===== src/rtl/svo_dec.sv =====
// Video stream decoder: drops blanking, forwards active pixels and measures frame geometry.
// Latency: 1 cycle from accepted non-blank beat to out_axis_tvalid when the buffer is empty.
// Backpressure: in_axis_tready = (fill < 3), from registers only; the 4-deep buffer absorbs the sink stall.
// Ports:
//   clk, resetn                     - clock, async active-low reset
//   in_axis_t{valid,ready,data,user} - encoded beats, tuser = {blank, vsync, hsync, sof}
//   out_axis_t{valid,ready,data,user} - active pixels, tuser = first pixel of frame
//   active_width/active_height      - last measured pixels per line / lines per frame
//   frame_valid, line_err           - geometry consistent flag, line-width mismatch pulse
module svo_dec #(
  parameter int SVO_BITS_PER_PIXEL = 24,
  parameter int SVO_XYBITS         = 14
) (
  input  logic                          clk,
  input  logic                          resetn,
  input  logic                          in_axis_tvalid,
  output logic                          in_axis_tready,
  input  logic [SVO_BITS_PER_PIXEL-1:0] in_axis_tdata,
  input  logic [3:0]                    in_axis_tuser,
  output logic                          out_axis_tvalid,
  input  logic                          out_axis_tready,
  output logic [SVO_BITS_PER_PIXEL-1:0] out_axis_tdata,
  output logic                          out_axis_tuser,
  output logic [SVO_XYBITS-1:0]         active_width,
  output logic [SVO_XYBITS-1:0]         active_height,
  output logic                          frame_valid,
  output logic                          line_err
);

  typedef enum logic {SEARCH = 1'b0, ACTIVE = 1'b1} state_t;

  localparam int                    ENTRY_W = SVO_BITS_PER_PIXEL + 1;
  localparam logic [SVO_XYBITS-1:0] CNT_MAX = '1;
  localparam logic [SVO_XYBITS-1:0] CNT_ONE = 1;

  state_t                  state;
  logic [ENTRY_W-1:0]      mem [4];
  logic [1:0]              wr_ptr;
  logic [1:0]              rd_ptr;
  logic [2:0]              fill;
  logic                    rdy_en;
  logic                    sof_pend;
  logic                    err_seen;
  logic [SVO_XYBITS-1:0]   wcnt;
  logic [SVO_XYBITS-1:0]   hcnt;

  logic accept;
  logic in_sof;
  logic in_blank;
  logic proc;
  logic push;
  logic pop;
  logic sync_unused;

  function automatic logic [SVO_XYBITS-1:0] sat_inc(input logic [SVO_XYBITS-1:0] v);
    return (v == CNT_MAX) ? v : v + CNT_ONE;
  endfunction

  // hsync/vsync carry no information the decoder needs; blank and sof suffice.
  assign sync_unused = ^in_axis_tuser[2:1];

  // rdy_en holds ready low during reset and releases it on the first edge afterwards.
  assign in_axis_tready  = rdy_en && (fill < 3'd3);
  assign accept          = in_axis_tvalid && in_axis_tready;
  assign in_sof          = in_axis_tuser[0];
  assign in_blank        = in_axis_tuser[3];
  // A SOF beat seen while searching is handled as an active beat in the same cycle.
  assign proc            = accept && ((state == ACTIVE) || in_sof);
  assign push            = proc && !in_blank;

  assign out_axis_tvalid = (fill != 3'd0);
  assign pop             = out_axis_tvalid && out_axis_tready;
  assign out_axis_tdata  = mem[rd_ptr][SVO_BITS_PER_PIXEL-1:0];
  assign out_axis_tuser  = mem[rd_ptr][SVO_BITS_PER_PIXEL];

  // Pixel buffer. Fill never exceeds 3 because pushes require ready.
  always_ff @(posedge clk or negedge resetn) begin
    if (!resetn) begin
      for (int i = 0; i < 4; i++) mem[i] <= '0;
      wr_ptr <= '0;
      rd_ptr <= '0;
      fill   <= '0;
      rdy_en <= 1'b0;
    end else begin
      rdy_en <= 1'b1;
      if (push) begin
        mem[wr_ptr] <= {in_sof | sof_pend, in_axis_tdata};
        wr_ptr      <= wr_ptr + 2'd1;
      end
      if (pop) rd_ptr <= rd_ptr + 2'd1;
      if (push && !pop)      fill <= fill + 3'd1;
      else if (pop && !push) fill <= fill - 3'd1;
    end
  end

  // Frame tracking and geometry measurement.
  always_ff @(posedge clk or negedge resetn) begin
    if (!resetn) begin
      state         <= SEARCH;
      sof_pend      <= 1'b0;
      err_seen      <= 1'b0;
      wcnt          <= '0;
      hcnt          <= '0;
      active_width  <= '0;
      active_height <= '0;
      frame_valid   <= 1'b0;
      line_err      <= 1'b0;
    end else begin
      line_err <= 1'b0;
      if (proc) begin
        if (in_sof) begin
          // Only a SOF that closes a tracked frame carries a measurement.
          if (state == ACTIVE) begin
            active_height <= hcnt;
            frame_valid   <= !err_seen && (hcnt != '0);
          end
          state    <= ACTIVE;
          hcnt     <= '0;
          err_seen <= 1'b0;
          // A non-blank SOF beat is also the first pixel of line one.
          wcnt     <= in_blank ? '0 : CNT_ONE;
          sof_pend <= in_blank;
        end else if (!in_blank) begin
          wcnt     <= sat_inc(wcnt);
          sof_pend <= 1'b0;
        end else if (wcnt != '0) begin
          // First blank after a run of pixels closes the line.
          active_width <= wcnt;
          hcnt         <= sat_inc(hcnt);
          wcnt         <= '0;
          if ((hcnt != '0) && (wcnt != active_width)) begin
            line_err    <= 1'b1;
            frame_valid <= 1'b0;
            err_seen    <= 1'b1;
          end
        end
      end
    end
  end

endmodule


===== config.mk =====
export PLATFORM = ihp-sg13g2
export DESIGN_NAME = svo_dec
export DESIGN_NICKNAME = d
export VERILOG_FILES = /design/src/rtl/svo_dec.sv
export SDC_FILE = /design/constraint.sdc
export NUM_CORES = 1
export LEC_CHECK = 0
export ABC_AREA = 1
export BUFFER_PORTS_ARGS = -buffer_cell sg13g2_buf_2
export CORE_UTILIZATION = 34
export DETAILED_ROUTE_END_ITERATION = 8
export PLACE_DENSITY = 0.61
export RECOVER_POWER = 50
export SLEW_MARGIN = 10
export SYNTH_ARGS = -nofsm -noshare
export SYNTH_HDL_FRONTEND = slang
export SYNTH_SLANG_ARGS = --single-unit

===== constraint.sdc =====
create_clock -name clk -period 4.4 [get_ports clk]
set_clock_uncertainty 0.05 [all_clocks]
set_input_delay 0.88 -clock clk [delete_from_list [all_inputs] [get_ports clk]]
set_output_delay 0.88 -clock clk [all_outputs]
set_load 0.02 [all_outputs]

==> impl_metrics.env, run 1 <==
export IMPL_failed_checks="max-fanout violations"
export IMPL_antenna_found_initial=0
export IMPL_synth_largest_area_cell="dfrbpq_1"
export IMPL_cts_tree="built"
export IMPL_syn_inst=926
export IMPL_regToRegSetupSlack_ns=2.00
export IMPL_stdcell_area_sq_mm=0.0171
export IMPL_routed_via_density=5.90
export IMPL_period_needed_ns=2.74
export IMPL_avgSynthCellArea_sq_um=15.9
export IMPL_diodes=0
export IMPL_status="complete, but fails checks"
export IMPL_die_area_sq_mm=0.0590
export IMPL_grt_usage_pct=6.20
export IMPL_max_slew_worst_pin_slew_ns=0.582
export IMPL_area_delta_synth_final_pct=16.0
export IMPL_drt_first_iter_violations=256
export IMPL_htree_levels=5
export IMPL_crit_path_max_fanout=8
export IMPL_chipHeight_um=243
export IMPL_grt_ovfl_total=0
export IMPL_synth_area_sq_mm=0.0147
export IMPL_cts_buffer_depth=3
export IMPL_clkPwrFrac_pct=27.2
export IMPL_synth_xor_area_share_pct=1.78
export IMPL_clk_latency_ns=0.37
export IMPL_setup_tns_final_ns=0
export IMPL_gp_congestion=0.488
export IMPL_drc_errors=0
export IMPL_holdBufCountCts=0
export IMPL_fin_nets=1126
export IMPL_start_util_pct=34.7
export IMPL_drv_slew=0
export IMPL_core_sq_mm=0.0423
export IMPL_synthSimpleGateAreaFrac_pct=21.5
export IMPL_synth_top_cell_area_share_pct=56.3
export IMPL_hold_start="active_height[5]$_DFFE_PN0P_"
export IMPL_power_density_mw_per_mm2=344
export IMPL_seq_area_frac_synth_pct=56.3
export IMPL_max_stage_delay_ns=0.48
export IMPL_finalCritPeriodShare_pct=62.2
export IMPL_path_delay_family="simple AND/OR/NAND/NOR gates"
export IMPL_drv_fanout=1
export IMPL_criticalPathCategory="in -> reg"
export IMPL_synth_compound_area_share_pct=13.4
export IMPL_irDropWorstVdd_v=0.00668
export IMPL_synth_comb_area_leader="simple AND/OR/NAND/NOR gates"
export IMPL_tap_cells=0
export IMPL_antenna_left=0
export IMPL_cpMostUsedCell="nor2_1"
export IMPL_crit_start="in_axis_tuser[0]"
export IMPL_cp_end_kind="register"
export IMPL_cts_sinks=169
export IMPL_cts_root_buf="buf_8"
export IMPL_p_comb_share_pct=21.4
export IMPL_io_buffers=86
export IMPL_r2r_end="mem[78]$_DFFE_PN0P_"
export IMPL_synthMuxAreaShare_pct=0.617
export IMPL_final_hold_viol_count=0
export IMPL_synth_cell_types=28
export IMPL_ys_ff_latch=169
export IMPL_p_sw_share_pct=25.5
export IMPL_synth_area_leaders="dfrbpq_1 (56%), nand2_1 (8.8%), a21oi_1 (8.1%)"
export IMPL_cp_data_required_time_ns=4.60
export IMPL_setup_violations=0
export IMPL_rr_startpoint="fill[2]$_DFFE_PN0P_"
export IMPL_dr_total_vias=6500
export IMPL_p_int_mw=4.37
export IMPL_num_rows=54
export IMPL_die_w_um=243
export IMPL_grt_start_max_net_pins=17
export IMPL_arrival_ns=2.93
export IMPL_dr_pass1_iters=4
export IMPL_io_pins=89
export IMPL_crit_chain="buf_1 -> inv_1 -> nor2_1 -> nor2_1 -> nor2_1 -> inv_1 -> nor3_1 -> buf_1 -> buf_1 -> nor2_1 -> a21oi_1"
export IMPL_fmax_ghz=0.365
export IMPL_syn_nets=958
export IMPL_placed_area_sq_mm=0.0156
export IMPL_routed_wl_um=26900
export IMPL_hold_path_class="reg -> reg"
export IMPL_post_cts_setup_buffers=0
export IMPL_cp_slowest_cell="nor3_1"
export IMPL_grt_pass1_wl_um=43300
export IMPL_synth_warnings=1
export IMPL_max_slew_margin_pct=76.8
export IMPL_path_buf_inv=5
export IMPL_startpoint_type="input port"
export IMPL_clkTransAtPathRegs_ns=0.03
export IMPL_p_seq_share_pct=51.4
export IMPL_hold_path_depth=2
export IMPL_grt_pass1_vias=6944
export IMPL_p_leak_nw=1670
export IMPL_dp_hpwl_um=20400
export IMPL_layout_drive_gt1_share_pct=12.5
export IMPL_ctsResizeCount=0
export IMPL_min_to="active_height[5]$_DFFE_PN0P_"
export IMPL_cts_buffers_inserted=49
export IMPL_cap_violations=0
export IMPL_rsz0062_at_grt="false"
export IMPL_post_drt_wl_per_cell_um=24.5
export IMPL_switchingPower_mw=1.50
export IMPL_ff2ff_path_depth=13
metal layers:
| layer | vias to the layer above | track usage [%] | wire [um] |
|---|---|---|---|
| Metal2 | 2937 | 14.6 | 14300 |
| Metal1 | 3520 | - | - |
| Metal3 | 43 | 10.5 | 12400 |
| Metal4 | 0 | 0 | 159 |
| Metal5 | - | 0 | 0 |
final cells by class:
| class | count | area [sq um] |
|---|---|---|
| Timing Repair Buffer | 174 | 1360 |
| Inverter | 70 | 383 |
| Clock inverter | 9 | 49.0 |
| Clock buffer | 49 | 1500 |
| Sequential cell | 169 | 8280 |
| Tie cell | 1 | 7.26 |
| Fill cell | 2645 | 25300 |
| Multi-Input combinational cell | 629 | 5480 |
state kept, by name (all words and copies together), names as in the netlist:
signal / cells
hcnt: 14
sof_pend: 1
fill: 3
wr_ptr: 2
state: 1
line_err: 1
active_width: 14
rdy_en: 1
rd_ptr: 2
frame_valid: 1
active_height: 14
wcnt: 14
err_seen: 1
mem: 100
Yosys cell counts (all sizes together):
master and n:
a22oi 27, inv 70, mux2 5, a21oi 132, nor2 125, dfrbpq 169, o21ai 52, nor4 3
xor2 3, nand4 12, xnor2 15, nand3b 1, nor3 33, nor2b 3, nand2b 3, nand2 202
buf 57, nand3 13, tiehi 1
cells in the final DEF (no fill, tap or decap), drive strengths merged:
cell	netlist	layout
buf	57	223
nand2	202	202
dfrbpq	169	169
a21oi	132	132
nor2	125	125
inv	70	79
o21ai	52	52
nor3	33	33
a22oi	27	27
xnor2	15	15
nand3	13	13
nand4	12	12
mux2	5	5
xor2	3	3
nand2b	3	3
nor4	3	3
nor2b	3	3
nand3b	1	1
tiehi	1	1
worst max-delay path by stage:
stage / slack [ns] / depth (start not counted) / endpoint
final: 1.66 / 11 / mem[78]$_DFFE_PN0P_
after detailed placement: 1.56 / 11 / mem[77]$_DFFE_PN0P_
after CTS: 1.88 / 7 / out_axis_tdata[3]
after floorplan: 2.37 / 11 / hcnt[4]$_DFFE_PN0P_
after global routing: 1.49 / 11 / mem[76]$_DFFE_PN0P_
after global placement: 1.61 / 11 / mem[76]$_DFFE_PN0P_
power by group through the flow:
stage	Sequential (mW)	Combinational [mW]	Clock, mW
6_report	3.01	1.26	1.59
5_1_grt	3.06	1.42	1.69
4_1_cts	3.02	1.29	1.62
3_5_place_dp	3.03	1.28	0
3_3_place_gp	3.03	1.26	0
2_1_floorplan	2.98	0.854	0
kinds of logic (layout without fill, tap and decap cells):
| family | count (synthesis) | count (layout) |
|---|---|---|
| AOI/OAI and AO/OA | 211 | 211 |
| other | 1 | 1 |
| DFF | 169 | 169 |
| xor gates and xnor gates | 18 | 18 |
| buffers and inverters | 127 | 302 |
| muxes | 5 | 5 |
| and+or+nand+nor | 395 | 395 |
worst min-delay path: stages (launching register included):
cell      delay (ns)
dfrbpq_1        0.17
nand2_1         0.04
o21ai_1         0.04
through the flow:
stage / power, mW / instances / setup WS, ns / hold slack [ns] / util (%)
finish: 5.87 / 1101 / 1.66 / 0.237 / 40.3
global route: 6.18 / 1101 / 1.49 / 0.253 / 40.3
CTS: 5.93 / 1101 / 1.88 / 0.240 / 40.5
detailed placement: 4.32 / 1043 / 1.56 / 0.232 / 36.8
floorplan: 3.84 / 926 / 2.37 / 0.219 / -
global placement: 4.29 / 1043 / 1.61 / 0.228 / 36.8
No activity file was read; power rests on OpenSTA's default activity.
==> inputs of run 2 (changes only) <==
--- a/config.mk
+++ b/config.mk
@@ -5,11 +5,11 @@
 export SDC_FILE = /design/constraint.sdc
 export NUM_CORES = 1
 export LEC_CHECK = 0
-export ABC_AREA = 1
+export ABC_AREA = 0
 export BUFFER_PORTS_ARGS = -buffer_cell sg13g2_buf_2
 export CORE_UTILIZATION = 34
 export DETAILED_ROUTE_END_ITERATION = 8
-export PLACE_DENSITY = 0.61
+export PLACE_DENSITY = 0.63
 export RECOVER_POWER = 50
 export SLEW_MARGIN = 10
 export SYNTH_ARGS = -nofsm -noshare
==> constraint.sdc (replaced) <==
create_clock -name clk -period 2.4 [get_ports clk]
set_clock_uncertainty 0.05 [all_clocks]
set_input_delay 0.48 -clock clk [delete_from_list [all_inputs] [get_ports clk]]
set_output_delay 0.48 -clock clk [all_outputs]
set_load 0.02 [all_outputs]
==> run 2 against run 1 <==
Net effect:
- the flow still finishes with violations (max-fanout violations)
- register-to-register slack got worse by 1.4 ns
- sequential power increased by 89%
- core utilization decreased by 0.35 points
- critical path depth decreased by 8
- cell area decreased by 0.64%
- first-iteration DRC count decreased by 2.7%
- cell count decreased by 26%
- worst hold slack improved by 0.0045 ns
- power increased by 88%
- critical path type is now reg -> out
- largest power group unchanged
- highest routed layer unchanged
==> impl_metrics.env, run 2 <==
export IMPL_status="complete, but fails checks"
export IMPL_failed_checks="max-fanout violations"
export IMPL_arrival_ns=1.51
export IMPL_ff2ff_path_depth=6
export IMPL_rr_startpoint="wcnt[5]$_DFFE_PN0P_"
export IMPL_die_w_um=244
export IMPL_drv_slew=0
export IMPL_cts_root_buf="buf_8"
export IMPL_core_sq_mm=0.0424
export IMPL_routed_via_density=6.56
export IMPL_r2r_end="active_width[12]$_DFFE_PN0P_"
export IMPL_finalPower_mw=11.0
export IMPL_syn_nets=686
export IMPL_holdBufCountCts=0
export IMPL_rsz0062_at_grt="false"
export IMPL_ys_ff_latch=169
export IMPL_seq_area_sq_mm=0.00828
export IMPL_antenna_left=0
export IMPL_seq_area_frac_synth_pct=56.0
export IMPL_num_rows=54
export IMPL_dr_wl_metal3_um=12300
export IMPL_criticalPathCategory="reg -> out"
export IMPL_crit_path_max_fanout=8
export IMPL_p_leak_nw=1710
export IMPL_regToRegSetupSlack_ns=0.63
export IMPL_top_register="mem"
export IMPL_synth_top_cell_area_share_pct=56.0
export IMPL_area_delta_synth_final_pct=14.7
export IMPL_clk_latency_ns=0.37
export IMPL_io_pins=89
export IMPL_antenna_found_initial=0
export IMPL_cp_data_required_time_ns=1.87
export IMPL_drt_first_iter_violations=249
export IMPL_stdcell_area_sq_mm=0.0170
export IMPL_post_place_cells=757
export IMPL_synth_most_common_cell="dfrbpq_1"
export IMPL_setup_tns_final_ns=0
export IMPL_grt_pass1_vias=5968
export IMPL_cts_buffers_inserted=49
export IMPL_hold_start="mem[24]$_DFFE_PN0P_"
export IMPL_multi_input_area_sq_mm=0.00571
export IMPL_diodes=0
export IMPL_dp_hpwl_um=18900
export IMPL_setup_violations=0
export IMPL_cp_end_kind="output port"
export IMPL_fin_nets=840
export IMPL_fin_cells=815
export IMPL_min_to="mem[24]$_DFFE_PN0P_"
export IMPL_fill_cells=2524
export IMPL_drv_fanout=1
export IMPL_layout_drive_gt1_share_pct=15.2
export IMPL_hold_path_class="reg -> reg"
export IMPL_grt_ovfl_total=0
export IMPL_finalCritPeriodShare_pct=85.0
export IMPL_fmax_ghz=0.490
export IMPL_grt_pass1_wl_um=41100
export IMPL_hold_path_depth=2
export IMPL_tap_cells=0
export IMPL_die_area_sq_mm=0.0593
export IMPL_max_slew_margin_pct=79.0
export IMPL_cap_violations=0
export IMPL_final_common_cell="dfrbpq_1"
export IMPL_cts_tree="built"
export IMPL_synth_cell_types=35
export IMPL_synth_top_flop_cell="dfrbpq_1"
export IMPL_gp_congestion=0.487
export IMPL_synth_warnings=1
export IMPL_start_util_pct=34.8
export IMPL_cts_buffer_depth=3
export IMPL_synth_largest_area_cell="dfrbpq_1"
export IMPL_io_buffers=86
export IMPL_drc_errors=0
export IMPL_startpoint_type="register"
export IMPL_wl_metal2_um=13700
export IMPL_clkTransAtPathRegs_ns=0.02
export IMPL_power_density_mw_per_mm2=651
export IMPL_synthTopCellsByCount="dfrbpq_1 (169), mux2_1 (119), nand3_1 (36), o21ai_1 (35), nand2_1 (32)"
export IMPL_grt_start_max_net_pins=17
export IMPL_chipHeight_um=244
export IMPL_max_slew_worst_pin_slew_ns=0.527
export IMPL_final_cell_mix="dfrbpq_1 (169), mux2_1 (119), buf_1 (93)"
export IMPL_cts_sinks=169
export IMPL_post_drt_wl_per_cell_um=32.3
export IMPL_avgSynthCellArea_sq_um=22.6
export IMPL_synth_area_leaders="dfrbpq_1 (56%), mux2_1 (15%), mux4_1 (6.4%)"
export IMPL_dr_total_vias=5346
export IMPL_worst_hold_slack_ns=0.242
export IMPL_dr_pass1_iters=4
export IMPL_synth_area_sq_mm=0.0148
export IMPL_post_cts_setup_buffers=0
export IMPL_period_needed_ns=2.04
export IMPL_final_hold_viol_count=0
export IMPL_htree_levels=5
export IMPL_largest_reg_flops=100
export IMPL_ctsResizeCount=0
export IMPL_dr_wl_metal4_um=281
export IMPL_routed_wl_um=26400
export IMPL_syn_inst=654
export IMPL_irDropWorstVdd_v=0.00682
export IMPL_grt_usage_pct=6.01
export IMPL_placed_area_sq_mm=0.0155
[run 2: critical path, stage by stage, from the launching register on]
cell,delay [ns]
dfrbpq_1,0.31
buf_1,0.39
mux4_1,0.33
buf_2,0.11
[run 2: report_power, final]
group / switching (mW) / internal, mW
combinational: 1.08 / 1.35
sequential: 0.437 / 5.24
clock: 0.933 / 1.99
total: 2.45 / 8.58
[run 2: layout make-up]
type                       count  share of cell area, %
multi-input combinational    406                   33.7
inverter                      20                  0.642
tie                            1                 0.0428
sequential                   169                   48.8
clock inverter                 9                  0.289
clock buffer                  49                   8.87
timing repair buffer         161                   7.62
[run 2: worst max-delay path by stage]
stage	startpoint	endpoint	slack (ns)	cells past startpoint
global route	rd_ptr[0]$_DFFE_PN0P_	out_axis_tdata[21]	0.26	3
global placement	in_axis_tuser[0]	mem[54]$_DFFE_PN0P_	0.40	7
detailed placement	in_axis_tuser[0]	mem[51]$_DFFE_PN0P_	0.35	7
CTS	rd_ptr[0]$_DFFE_PN0P_	out_axis_tdata[23]	0.31	3
finish	rd_ptr[0]$_DFFE_PN0P_	out_axis_tdata[23]	0.36	3
floorplan	rd_ptr[0]$_DFFE_PN0P_	out_axis_tdata[10]	0.80	3
[run 2: routing by layer]
| metal | track usage [%] | vias to the layer above | share of wire [%] |
|---|---|---|---|
| Metal1 | - | 2830 | - |
| Metal2 | 14.2 | 2450 | 52 |
| Metal3 | 10.1 | 66 | 47 |
| Metal4 | 0 | 0 | 1.1 |
| Metal5 | 0 | - | 0 |
[run 2: logic make-up (layout without fill, tap and decap cells)]
| family | after synthesis | count (layout) | share of synthesized area [%] |
|---|---|---|---|
| AND/OR/NAND/NOR | 175 | 175 | 11.3 |
| other | 1 | 1 | 0.0491 |
| buffers and inverters | 78 | 239 | 5.33 |
| multiplexers | 144 | 144 | 21.0 |
| flip-flops | 169 | 169 | 56.0 |
| AO/OA/AOI/OAI | 69 | 69 | 4.49 |
| XOR/XNOR | 18 | 18 | 1.77 |
[run 2: stage by stage]
| step | utilization (%) | setup WS, ns |
|---|---|---|
| floorplan | - | 0.798 |
| global placement | 36.5 | 0.396 |
| detailed placement | 36.5 | 0.346 |
| CTS | 40.1 | 0.310 |
| global route | 40.0 | 0.258 |
| finish | 40.0 | 0.360 |
==> inputs of run 3 (changes only) <==
--- a/config.mk
+++ b/config.mk
@@ -5,11 +5,11 @@
 export SDC_FILE = /design/constraint.sdc
 export NUM_CORES = 1
 export LEC_CHECK = 0
-export ABC_AREA = 0
+export ABC_AREA = 1
 export BUFFER_PORTS_ARGS = -buffer_cell sg13g2_buf_2
 export CORE_UTILIZATION = 34
 export DETAILED_ROUTE_END_ITERATION = 8
-export PLACE_DENSITY = 0.63
+export PLACE_DENSITY = 0.61
 export RECOVER_POWER = 50
 export SLEW_MARGIN = 10
 export SYNTH_ARGS = -nofsm -noshare
==> constraint.sdc (replaced) <==
create_clock -name clk -period 2.1 [get_ports clk]
set_clock_uncertainty 0.05 [all_clocks]
set_input_delay 0.42 -clock clk [delete_from_list [all_inputs] [get_ports clk]]
set_output_delay 0.42 -clock clk [all_outputs]
set_load 0.02 [all_outputs]
==> run 3 against run 2 <==
Net effect:
- the flow still finishes with violations (max-fanout violations)
- power is 12% higher
- sequential share of layout area is 0.81 points lower
- global-route usage is 0.27 points higher
- combinational power is 10% higher
- wire length is 4.4% higher
- clock-buffer cell count stayed put
- non-clock buffer count is 31 higher
- clock power is 14% higher
- die area is 0.48% lower
- critical endpoint is now out_axis_tdata[21]
- largest cell class unchanged
==> impl_metrics.env, run 3 (synthesis results as in run 1) <==
export IMPL_dr_wl_metal3_um=12600
export IMPL_fill_cells=2668
export IMPL_io_pins=89
export IMPL_htree_levels=5
export IMPL_power_density_mw_per_mm2=715
export IMPL_largest_reg_flops=100
export IMPL_setup_tns_final_ns=0
export IMPL_io_buffers=86
export IMPL_max_stage_delay_ns=0.23
export IMPL_max_slew_margin_pct=84.3
export IMPL_cts_root_buf="buf_8"
export IMPL_die_area_sq_mm=0.0590
export IMPL_grt_ovfl_total=0
export IMPL_hold_path_class="in -> reg"
export IMPL_chipHeight_um=243
export IMPL_finalPower_mw=12.3
export IMPL_post_drt_wl_per_cell_um=24.6
export IMPL_period_needed_ns=1.93
export IMPL_top_register="mem"
export IMPL_clk_latency_ns=0.37
export IMPL_final_common_cell="nand2_1"
export IMPL_gp_congestion=0.492
export IMPL_holdBufCountCts=0
export IMPL_p_leak_nw=1650
export IMPL_grt_start_max_net_pins=17
export IMPL_startpoint_type="register"
export IMPL_dp_hpwl_um=20900
export IMPL_drt_first_iter_violations=237
export IMPL_num_rows=54
export IMPL_worst_slack_ns=0.174
export IMPL_path_delay_family="buffers and inverters"
export IMPL_drv_slew=0
export IMPL_routed_wl_um=27500
export IMPL_drc_errors=0
export IMPL_stdcell_area_sq_mm=0.0172
export IMPL_cpMostUsedCell="buf_2"
export IMPL_routed_via_density=5.86
export IMPL_rsz0062_at_grt="false"
export IMPL_fin_nets=1144
export IMPL_cts_tree="built"
export IMPL_grt_pass1_vias=6882
export IMPL_seq_area_sq_mm=0.00828
export IMPL_failed_checks="max-fanout violations"
export IMPL_finalCritPeriodShare_pct=91.7
export IMPL_post_place_ws_ns=0.141
export IMPL_area_delta_synth_final_pct=17.3
export IMPL_cp_data_required_time_ns=1.63
export IMPL_clkTransAtPathRegs_ns=0.03
export IMPL_fmax_ghz=0.519
export IMPL_path_buf_inv=4
export IMPL_grt_usage_pct=6.27
export IMPL_multi_input_area_sq_mm=0.00548
export IMPL_dr_pass1_iters=4
export IMPL_core_sq_mm=0.0423
export IMPL_diodes=0
export IMPL_placed_area_sq_mm=0.0158
export IMPL_cp_end_kind="output port"
export IMPL_max_slew_worst_pin_slew_ns=0.393
export IMPL_status="complete, but fails checks"
export IMPL_tap_cells=0
export IMPL_grt_pass1_wl_um=43600
export IMPL_final_hold_viol_count=0
export IMPL_irDropWorstVdd_v=0.0137
export IMPL_dr_wl_metal4_um=331
export IMPL_start_util_pct=34.7
export IMPL_setup_violations=0
export IMPL_cts_sinks=169
export IMPL_crit_path_max_fanout=8
export IMPL_layout_drive_gt1_share_pct=14.0
export IMPL_criticalPathCategory="reg -> out"
export IMPL_drv_fanout=1
export IMPL_cap_violations=0
export IMPL_crit_chain="inv_1 -> buf_2 -> buf_1 -> nand2_1 -> a22oi_1 -> buf_2"
export IMPL_antenna_found_initial=0
export IMPL_cts_buffer_depth=3
export IMPL_dr_total_vias=6558
export IMPL_die_w_um=243
export IMPL_ctsResizeCount=0
export IMPL_worst_hold_slack_ns=0.198
export IMPL_cp_slowest_cell="dfrbpq_1"
export IMPL_wl_metal2_um=14600
export IMPL_cts_buffers_inserted=49
export IMPL_final_cell_mix="nand2_1 (178), dfrbpq_1 (169), a21oi_1 (131)"
export IMPL_antenna_left=0
export IMPL_post_cts_setup_buffers=0
export IMPL_arrival_ns=1.46
run 3: power breakdown:
| part | switching [mW] | internal, mW | total (mW) |
|---|---|---|---|
| sequential | 0.412 | 5.90 | 6.32 |
| clock | 1.05 | 2.27 | 3.32 |
| combinational | 1.68 | 1.01 | 2.69 |
| total | 3.14 | 9.19 | 12.3 |
run 3: worst paths after layout:
| kind | from | end | slack [ns] | cells after the start |
|---|---|---|---|---|
| setup / recovery | rd_ptr[0]$_DFFE_PN0P_ | out_axis_tdata[21] | 0.17 | 6 |
| hold / removal | in_axis_tuser[0] | line_err$_DFF_PN0_ | 0.20 | 2 |
| setup reg to reg | fill[2]$_DFFE_PN0P_ | mem[77]$_DFFE_PN0P_ | 0.25 | 13 |
| hold reg to reg | mem[51]$_DFFE_PN0P_ | mem[51]$_DFFE_PN0P_ | 0.24 | 2 |
| max in group asynchronous | resetn | mem[50]$_DFFE_PN0P_ | 0.69 | 5 |
| min in group asynchronous | resetn | active_height[13]$_DFFE_PN0P_ | 0.31 | 1 |
run 3: layout make-up:
| cell class | count | share of cell area, % |
|---|---|---|
| multi-input cells | 629 | 31.8 |
| repair buffers | 192 | 8.91 |
| tie cells | 1 | 0.0421 |
| inverters | 70 | 2.22 |
| clock buffers | 49 | 8.73 |
| clock inverters | 9 | 0.284 |
| flip-flops and latches | 169 | 48.0 |
run 3: per-stage QoR:
step | utilization, % | instances
CTS | 40.9 | 1119
detailed placement | 37.2 | 1061
global route | 40.7 | 1119
global placement | 37.2 | 1061
finish | 40.7 | 1119
floorplan | - | 926
run 3: routing by layer:
| layer | global-route usage (%) | share of wire [%] | vias up |
|---|---|---|---|
| Metal5 | 0 | 0.051 | - |
| Metal4 | 0 | 1.2 | 2 |
| Metal3 | 10.5 | 46 | 65 |
| Metal2 | 15.0 | 53 | 2935 |
| Metal1 | - | - | 3556 |
run 3: worst reg2reg max path: cells and delay by family, from the launching register on:
kind,cells,stage delay (ns)
buffers and inverters,4,0.53
AND/OR/NAND/NOR,7,0.81
AO/OA/AOI/OAI,2,0.17
flip-flops,1,0.18
